==> config.mk <==
export PLATFORM = asap7
export DESIGN_NAME = rsa_decrypt_engine
export DESIGN_NICKNAME = d
export VERILOG_FILES = /design/src/rtl/rsa_decrypt_engine.sv
export SDC_FILE = /design/constraint.sdc
export NUM_CORES = 2
export LEC_CHECK = 0
export ABC_AREA = 1
export BUFFER_PORTS_ARGS = -buffer_cell BUFx2_ASAP7_75t_R
export CAP_MARGIN = 25
export CORE_MARGIN = 2
export CORE_UTILIZATION = 40
export CORNER = BC
export DETAILED_ROUTE_END_ITERATION = 16
export MAX_ROUTING_LAYER = M5
export PLACE_DENSITY_LB_ADDON = 0.05
export SETUP_SLACK_MARGIN = 40.0
export SLEW_MARGIN = 20
export SYNTH_ARGS = -nofsm -noshare
export SYNTH_HDL_FRONTEND = slang
export SYNTH_SLANG_ARGS = --single-unit
==> constraint.sdc <==
# times in ps, capacitances in fF
create_clock -name clk -period 3340 [get_ports clk]
set_input_delay 167 -clock clk [delete_from_list [all_inputs] [get_ports clk]]
set_output_delay 167 -clock clk [all_outputs]
set_load 2 [all_outputs]
==> src/rtl/rsa_decrypt_engine.sv <==
`default_nettype none
// ============================================================================
// Module      : rsa_decrypt_engine
// Description : Recovers RSA plaintext m = c^D mod N from a 16-bit ciphertext
//               using left-to-right square-and-multiply over the private
//               exponent. The engine sequences itself with a small FSM and
//               offers a start/busy/valid handshake, plus an err pulse when a
//               ciphertext outside the residue range [0, N) is presented.
//               The default key pair matches the encrypt side:
//               N = 3233, e = 17, so D = 2753.
// Revision    : 1.0 - initial release
// ----------------------------------------------------------------------------
// Parameters
//   N       modulus, must be < 2^16                          (default 3233)
//   D       private exponent                                 (default 2753)
//   D_BITS  number of exponent bits scanned, MSB first       (default 12)
// Ports
//   clk     in   1   rising-edge clock
//   rst_n   in   1   asynchronous active-low reset
//   start   in   1   decryption request, sampled only while idle
//   cipher  in   16  ciphertext, captured on the accepted start edge
//   busy    out  1   high while a decryption is in progress
//   valid   out  1   one-cycle pulse, plain carries a new result
//   err     out  1   one-cycle pulse, a ciphertext >= N was rejected
//   plain   out  16  last result c^D mod N, held until next valid or reset
// ============================================================================
module rsa_decrypt_engine #(
    parameter int N      = 3233,
    parameter int D      = 2753,
    parameter int D_BITS = 12
) (
    input  logic        clk,
    input  logic        rst_n,
    input  logic        start,
    input  logic [15:0] cipher,
    output logic        busy,
    output logic        valid,
    output logic        err,
    output logic [15:0] plain
);

    // ------------------------------------------------------------------------
    // Constants
    // ------------------------------------------------------------------------
    // Exponent bit index width; a single-bit exponent still needs a 1-bit
    // index register.
    localparam int IDX_W = (D_BITS > 1) ? $clog2(D_BITS) : 1;

    localparam logic [15:0]       C_N16     = 16'(N);
    localparam logic [31:0]       C_N32     = 32'(N);
    localparam logic [D_BITS-1:0] C_D       = D_BITS'(D);
    localparam logic [IDX_W-1:0]  C_IDX_TOP = IDX_W'(D_BITS - 1);
    localparam logic [15:0]       C_ONE     = 16'd1;

    // ------------------------------------------------------------------------
    // State encoding
    // ------------------------------------------------------------------------
    localparam logic [2:0] S_IDLE    = 3'd0;
    localparam logic [2:0] S_SQ      = 3'd1;
    localparam logic [2:0] S_SQ_RED  = 3'd2;
    localparam logic [2:0] S_MUL     = 3'd3;
    localparam logic [2:0] S_MUL_RED = 3'd4;

    // ------------------------------------------------------------------------
    // Registers
    // ------------------------------------------------------------------------
    logic [2:0]       r_state;
    logic [15:0]      r_c;        // captured ciphertext, immune to later changes
    logic [15:0]      r_acc;      // running result, always reduced below N
    logic [31:0]      r_prod;     // full-width product awaiting reduction
    logic [IDX_W-1:0] r_bit_idx;  // exponent bit currently being processed
    logic             r_busy;
    logic             r_valid;
    logic             r_err;
    logic [15:0]      r_plain;

    // ------------------------------------------------------------------------
    // Combinational helpers
    // ------------------------------------------------------------------------
    logic [15:0] w_rem;       // exact residue of the pending product
    logic        w_dbit;      // exponent bit selected by r_bit_idx
    logic        w_last_bit;  // the bit being processed is bit 0
    logic        w_cipher_ok; // ciphertext is a valid residue

    // Both operands of every product are below N < 2^16, so the 32-bit
    // product is exact and its residue always fits in 16 bits.
    assign w_rem       = 16'(r_prod % C_N32);
    assign w_dbit      = C_D[r_bit_idx];
    assign w_last_bit  = (r_bit_idx == '0);
    assign w_cipher_ok = (cipher < C_N16);

    // ------------------------------------------------------------------------
    // Sequencer and datapath
    // ------------------------------------------------------------------------
    // Each exponent bit costs a square (SQ + SQ_RED) and, when the bit is
    // set, an extra multiply by the ciphertext (MUL + MUL_RED). The result
    // is taken straight from the final reduction so that valid appears in
    // the cycle right after the last work cycle, with the FSM already idle
    // and able to accept a new request in that same cycle.
    always_ff @(posedge clk or negedge rst_n) begin
        if (!rst_n) begin
            r_state   <= S_IDLE;
            r_c       <= '0;
            r_acc     <= '0;
            r_prod    <= '0;
            r_bit_idx <= '0;
            r_busy    <= 1'b0;
            r_valid   <= 1'b0;
            r_err     <= 1'b0;
            r_plain   <= '0;
        end else begin
            // Status pulses last exactly one cycle unless re-armed below.
            r_valid <= 1'b0;
            r_err   <= 1'b0;

            case (r_state)
                S_IDLE: begin
                    if (start) begin
                        if (w_cipher_ok) begin
                            r_c       <= cipher;
                            r_acc     <= C_ONE;
                            r_bit_idx <= C_IDX_TOP;
                            r_busy    <= 1'b1;
                            r_state   <= S_SQ;
                        end else begin
                            // Out-of-range ciphertext: flag it and stay idle.
                            r_err <= 1'b1;
                        end
                    end
                end

                S_SQ: begin
                    r_prod  <= 32'(r_acc) * 32'(r_acc);
                    r_state <= S_SQ_RED;
                end

                S_SQ_RED: begin
                    r_acc <= w_rem;
                    if (w_dbit) begin
                        r_state <= S_MUL;
                    end else if (w_last_bit) begin
                        r_plain <= w_rem;
                        r_valid <= 1'b1;
                        r_busy  <= 1'b0;
                        r_state <= S_IDLE;
                    end else begin
                        r_bit_idx <= r_bit_idx - 1'b1;
                        r_state   <= S_SQ;
                    end
                end

                S_MUL: begin
                    r_prod  <= 32'(r_acc) * 32'(r_c);
                    r_state <= S_MUL_RED;
                end

                S_MUL_RED: begin
                    r_acc <= w_rem;
                    if (w_last_bit) begin
                        r_plain <= w_rem;
                        r_valid <= 1'b1;
                        r_busy  <= 1'b0;
                        r_state <= S_IDLE;
                    end else begin
                        r_bit_idx <= r_bit_idx - 1'b1;
                        r_state   <= S_SQ;
                    end
                end

                default: begin
                    // Unreachable encodings recover to idle.
                    r_busy  <= 1'b0;
                    r_state <= S_IDLE;
                end
            endcase
        end
    end

    // ------------------------------------------------------------------------
    // Outputs
    // ------------------------------------------------------------------------
    assign busy  = r_busy;
    assign valid = r_valid;
    assign err   = r_err;
    assign plain = r_plain;

endmodule
`default_nettype wire

==> Word level (Yosys, flattened, before mapping) <==
Memory sizes are Yosys's and may differ from the RTL's.
Index checks and enable logic that the tools add are counted.
{ "word_totals": {"reg_bits": 90, "word_cells": 67, "mem_bits_ro": 16, "mem_count": 1} }
{ "memory_table": {"columns": ["name", "words", "width", "read_ports", "rd_clocked_by_memory_dff", "write_ports", "line_no", "text"], "rows": [
  ["(name not given)", 16, 1, 1, 0, 0, "88", "assign w_dbit = C_D[r_bit_idx];"]
]} }
{ "classes": {"n_eq_ne": 7, "bitwise": 1, "addsub": 1, "mux": 29, "div_mod_pow": 1, "n_reduce_logical": 14, "magnitude_cmp": 2, "n_mul": 2} }
{ "ops": {"columns": ["cell", "count"], "rows": [
  ["$mul A16 B16 Y32", 2],
  ["$mux W16", 4],
  ["$pmux W16 S2", 2],
  ["$pmux W32 S2", 1],
  ["$mod A32 B12 Y32 const B", 1],
  ["$lt A16 B12 Y1 const B", 1],
  ["$mux W4", 4],
  ["$pmux W3 S5", 1],
  ["$pmux W4 S3", 1],
  ["$mux W1", 11],
  ["$reduce_and A4 Y1", 2],
  ["$eq A3 B2 Y1 const B", 2],
  ["$mux W3", 2],
  ["$ne A2 B2 Y1 const B", 3],
  ["$reduce_and A3 Y1", 2],
  ["$reduce_bool A2 Y1", 3],
  ["$lt A4 B5 Y1 const B", 1],
  ["$logic_not A4 Y1", 1],
  ["$pmux W1 S4", 1],
  ["$reduce_and A2 Y1", 2],
  ["$reduce_or A2 Y1", 2],
  ["$sub A4 B1 Y4 const B", 1],
  ["$eq A3 B1 Y1 const B", 1],
  ["$eq A3 B3 Y1 const B", 1],
  ["other kinds (5)", 5]
]} }

==> Logic depth before layout (Yosys ltp) <==
{ "logic_depth": {"word_depth": 4, "mapped_depth": 145, "mapped_depth_nobuf": 140} }

==> Least setup slack after synthesis <==
OpenSTA, ideal clock, no wires.
{ "synth_path": {"path_kind": "reg2reg", "start": "register r_prod[21]", "end": "register r_acc[1]", "path_stages_with_launch": 126, "t_arrival_ps": 2494.0, "period_less_slack_ps": 2501.1, "required_ps": 3332.9, "setup_time_ps": 7.1, "setup_slack_ps": 838.9, "path_buffers": 6, "cell_sequence": "DFFASRHQNx1 > NAND2x1 > NOR2x2 > AOI21x1 > OAI21x1 > NAND2x1 > AOI21x1 > NAND3x1 > AOI21x1 > OAI21x1 > XOR2x2 > NOR2x1 > NOR2x1 > OAI21x1 > AOI21x1 > NAND2x1 > NAND2x2 > NAND2x1 > [... 90 more ...] > OAI21x1 > OAI21x1 > NAND2x1 > XOR2x2 > NOR2x1 > AOI21x1 > OAI21x1 > BUFx3 > NAND2x1 > NAND2x1 > NAND2x1 > NOR2x1 > NAND2x1 > NAND2x2 > AOI21x1 > NOR2x2 > OAI21x1 > OAI21x1"} }
{ "synth_via": {"elab_chain_len": 2} }
{ "synth_rtl": {"columns": ["element", "line_no", "text"], "rows": [
  ["start: declaration", "70", "logic [31:0] r_prod;"],
  ["start signal: assignment", "133", "r_prod <= 32'(r_acc) * 32'(r_acc);"],
  ["start signal: assignment", "153", "r_prod <= 32'(r_acc) * 32'(r_c);"],
  ["$mod A32 B12 Y32", "87", "assign w_rem = 16'(r_prod % C_N32);"],
  ["$pmux W16 S2", "116", "case (r_state)"],
  ["end signal: assignment", "138", "r_acc <= w_rem;"],
  ["end signal: assignment", "158", "r_acc <= w_rem;"],
  ["end: declaration", "69", "logic [15:0] r_acc;"]
]} }
No other way between the ends.
A chain may end at the register's enable or synchronous reset.

==> Final worst setup path <==
{ "layout_path": {"start": "register r_prod[27]", "end": "register r_plain[5], in the netlist plain[5]"} }
{ "layout_via": {"elab_chain_len": 4} }
{ "layout_rtl": {"columns": ["element", "line_no", "text"], "rows": [
  ["$mod A32 B12 Y32 *", "87", null],
  ["$mux W16 *", "141, 159", null],
  ["$mux W16", "139", "if (w_dbit) begin"],
  ["$pmux W16 S2 *", "116", null],
  ["end signal: assignment", "142", "r_plain <= w_rem;"],
  ["end signal: assignment", "160", "r_plain <= w_rem;"],
  ["end: declaration", "75", "logic [15:0] r_plain;"]
]} }
Mark *: on every way between the ends. The rest lies on a longest branch, timed or not. The select of a mux whose other input is x is not followed.

==> results_dict.tcl <==
set metrics [dict create \
    ys.warnings.count 1 \
    crit_fanout 18 \
    max_slew_margin 0.353 \
    yosys.cell_types.count 46 \
    globalRoute.totalOverflow 0 \
    via_count 28300 \
    grt.total_usage 0.102 \
    worstMarginPinSlew_ps 207 \
    start_util 0.406 \
    tritoncts_clock_tree "built" \
    setup_viol 0 \
    dp_hpwl_um 7340 \
    holdPathStages 1 \
    synth_area_leaders "XOR2x2, FAx1, NOR2x1" \
    post-cts-setup-buffers 0 \
    reg2reg_depth 120 \
    cts-root-buf "BUFx8" \
    synth_simple_gate_area_share 0.349 \
    route.antenna.remaining_nets 0 \
    grt_setup_unrepaired "no" \
    synthToLayoutAreaGrowth_pct 3.20 \
    wire_per_inst_um 2.01 \
    timing.hold.worst_endpoint "busy" \
    timing.hold.worst.class "register to register" \
    antenna_cells 0 \
    vias_per_cell 6.61 \
    report.final.hold_viol_count 0 \
    route.final.wire_length_um 8640 \
    start_kind "register" \
    synth_comb_area_leader "simple AND/OR/NAND/NOR gates" \
    postSynthCellCount 3871 \
    timing.hold.worst.start "busy" \
    critPathArrivalTime_ps 3028 \
    rows 119 \
    slew_violations 0 \
    critPathMostFrequentCell "NAND2x1" \
    first_pass_iters 5 \
    critical_path.reg2reg.endpoint "plain[5]" \
    syn_area_um2 424 \
    finalWeightedCongestion 0.622 \
    postSynth.asyncResetShare 1.00 \
    final_layout_size_suffix_gt1_frac 0.185 \
    tns_ps 0 \
    fill_cells 5890 \
    layout.nets 4273 \
    hold_ws_ps 38.5 \
    clock_sinks 82 \
    design.portCount 38 \
    synthTopCellsByCount "INVx1, NOR2x1, NAND2x1, XOR2x2, OAI21x1" \
    cap_viol_max_count 0 \
    period_needed_ps 2990 \
    floorplan.core_area_um2 1040 \
    critical_path_s_largest_stage_delay_ps 70 \
    synth-main-ff-cell "DFFASRHQNx1" \
    status "complete, no violations" \
    worst_skew_ps 3.74 \
    h_tree_depth 3 \
    critical_path.slowest_cell "OAI21x1" \
    clk_pin_slew_worst_paths_ps 16 \
    seq_area_frac_synth 0.0734 \
    critical_path_class "register to register" \
    port-buffer-count 33 \
    synth_top_cell_area_share 0.137 \
    synth.largest_area_cell "XOR2x2" \
    multi_input_area_um2 348 \
    dieHeight_um 36.5 \
    grt_max_degree 57 \
    synthXorXnorAreaFrac 0.154 \
    achievable_freq_mhz 334 \
    rrSetupSlack_ps 350 \
    ys_seq_elements 82 \
    synth_adder_area_share 0.130 \
    clock_tree.buffer_depth 2 \
    floorplan.die_area_um2 1340 \
    die-width_um 36.5 \
    syn_area_per_cell_um2 0.109 \
    worst_r2r_startpoint "r_prod[27]" \
    synth_most_common_cell "INVx1" \
    worst-endpoint-required_ps 3378 \
    detailedRoute.firstIterationViolations 536 \
    via_count_of_the_first_global_routing_pass 27300 \
    synth_compound_area_frac 0.189 \
    insertion_delay_ps 47 \
    cts_made_buffers 9 \
    end_kind "register" \
    post_cts_gate_resize_count 0 \
    wire_length_of_the_first_global_routing_pass_um 14000 \
    fin_crit_sh 0.895 \
    cts_hold_repair.buffers 0 \
    remaining_drc_errors 0 \
    sequential_cell_area_um2 31.1 \
]
==> registers in the layout, summed over array words and instances, names as in the netlist <==
signal     cells
r_prod        32
r_c           16
plain         12
r_acc         12
r_bit_idx      4
r_state        3
busy           1
err            1
valid          1
==> metal layers <==
layer / wire length, um / vias to the layer above / global-route usage
M2: 3950 / 16300 / 0.202
M4: 367 / 30 / 0.00862
M7: 0 / - / -
M5: 48 / 0 / 0.00679
M1: - / 11300 / -
M6: 0 / 0 / -
M3: 4270 / 673 / 0.161
==> how the worst max path moves through the flow <==
stage / from / cells after the start / to
floorplan: r_prod[21] / 125 / r_acc[1]
global placement: r_prod[27] / 119 / plain[2]
detailed placement: r_prod[27] / 121 / plain[1]
CTS: r_prod[27] / 121 / plain[1]
global route: r_prod[27] / 122 / plain[4]
finish: r_prod[27] / 120 / plain[5]
==> critical path, delay by kind of cell (launching register included) <==
family | cells | cell delay (ps)
AO/OA/AOI/OAI | 34 | 1041
AND/OR/NAND/NOR | 67 | 1230
flip-flops | 1 | 65
buffers and inverters | 9 | 205
XOR/XNOR | 10 | 371
==> final cells by class <==
| type | instances | area share |
|---|---|---|
| multi-input cells | 2890 | 0.797 |
| inverters | 794 | 0.0803 |
| flip-flops and latches | 82 | 0.0711 |
| well taps | 298 | 0.0199 |
| tie cells | 160 | 0.0160 |
| repair buffers | 49 | 0.00924 |
| clock buffers | 10 | 0.00400 |
| clock inverters | 6 | 0.00293 |
==> cell usage in the layout, fill, tap and decap left out, types with 4 or more instances in the layout <==
| master | synthesis | final |
|---|---|---|
| NOR3x1 | 51 | 51 |
| INVx2 | 12 | 12 |
| OR2x2 | 11 | 11 |
| OR3x1 | 4 | 4 |
| BUFx8 | 0 | 10 |
| BUFx3 | 7 | 13 |
| BUFx2 | 67 | 33 |
| AOI21x1 | 202 | 202 |
| AND2x2 | 123 | 123 |
| FAx1 | 268 | 268 |
| AOI211x1 | 5 | 5 |
| OA21x2 | 53 | 53 |
| INVx1 | 776 | 776 |
| TIELOx1 | 1 | 44 |
| AND3x1 | 52 | 52 |
| OAI22x1 | 5 | 5 |
| INVx3 | 5 | 5 |
| NAND2x1 | 506 | 506 |
| NAND2x2 | 23 | 23 |
| NOR2x1 | 605 | 605 |
| NAND3x1 | 106 | 106 |
| OR4x1 | 5 | 5 |
| AO22x1 | 9 | 9 |
| AO32x1 | 23 | 23 |
| AOI22x1 | 9 | 9 |
| AO21x1 | 60 | 60 |
| TIEHIx1 | 1 | 116 |
| DFFASRHQNx1 | 82 | 82 |
| XNOR2x2 | 43 | 43 |
| XOR2x2 | 363 | 363 |
| NOR2x2 | 29 | 29 |
| OAI21x1 | 293 | 293 |
| AO221x1 | 29 | 29 |
==> kinds of logic (layout without fill, tap and decap cells) <==
| logic type | after synthesis | in the layout |
|---|---|---|
| adder cells (fa/ha/maj) | 270 | 270 |
| AO/OA/AOI/OAI | 694 | 694 |
| AND/OR/NAND/NOR | 1519 | 1519 |
| XOR/XNOR | 407 | 407 |
| other | 2 | 160 |
| flip-flops | 82 | 82 |
| buffers and inverters | 897 | 859 |
==> per-stage QoR <==
stage / util / instance area, um2 / cells / setup slack (ps)
after global routing: 0.419 / 437 / 4289 / 197
after CTS: 0.419 / 437 / 4289 / 349
after floorplan: - / 431 / 4029 / 839
final: 0.419 / 437 / 4289 / 350
after global placement: 0.416 / 434 / 4270 / 337
after detailed placement: 0.416 / 434 / 4273 / 356
Power is left out: the tool's default activity adds up to more than one toggle a clock period on the data nets, which glitch-free logic cannot reach.
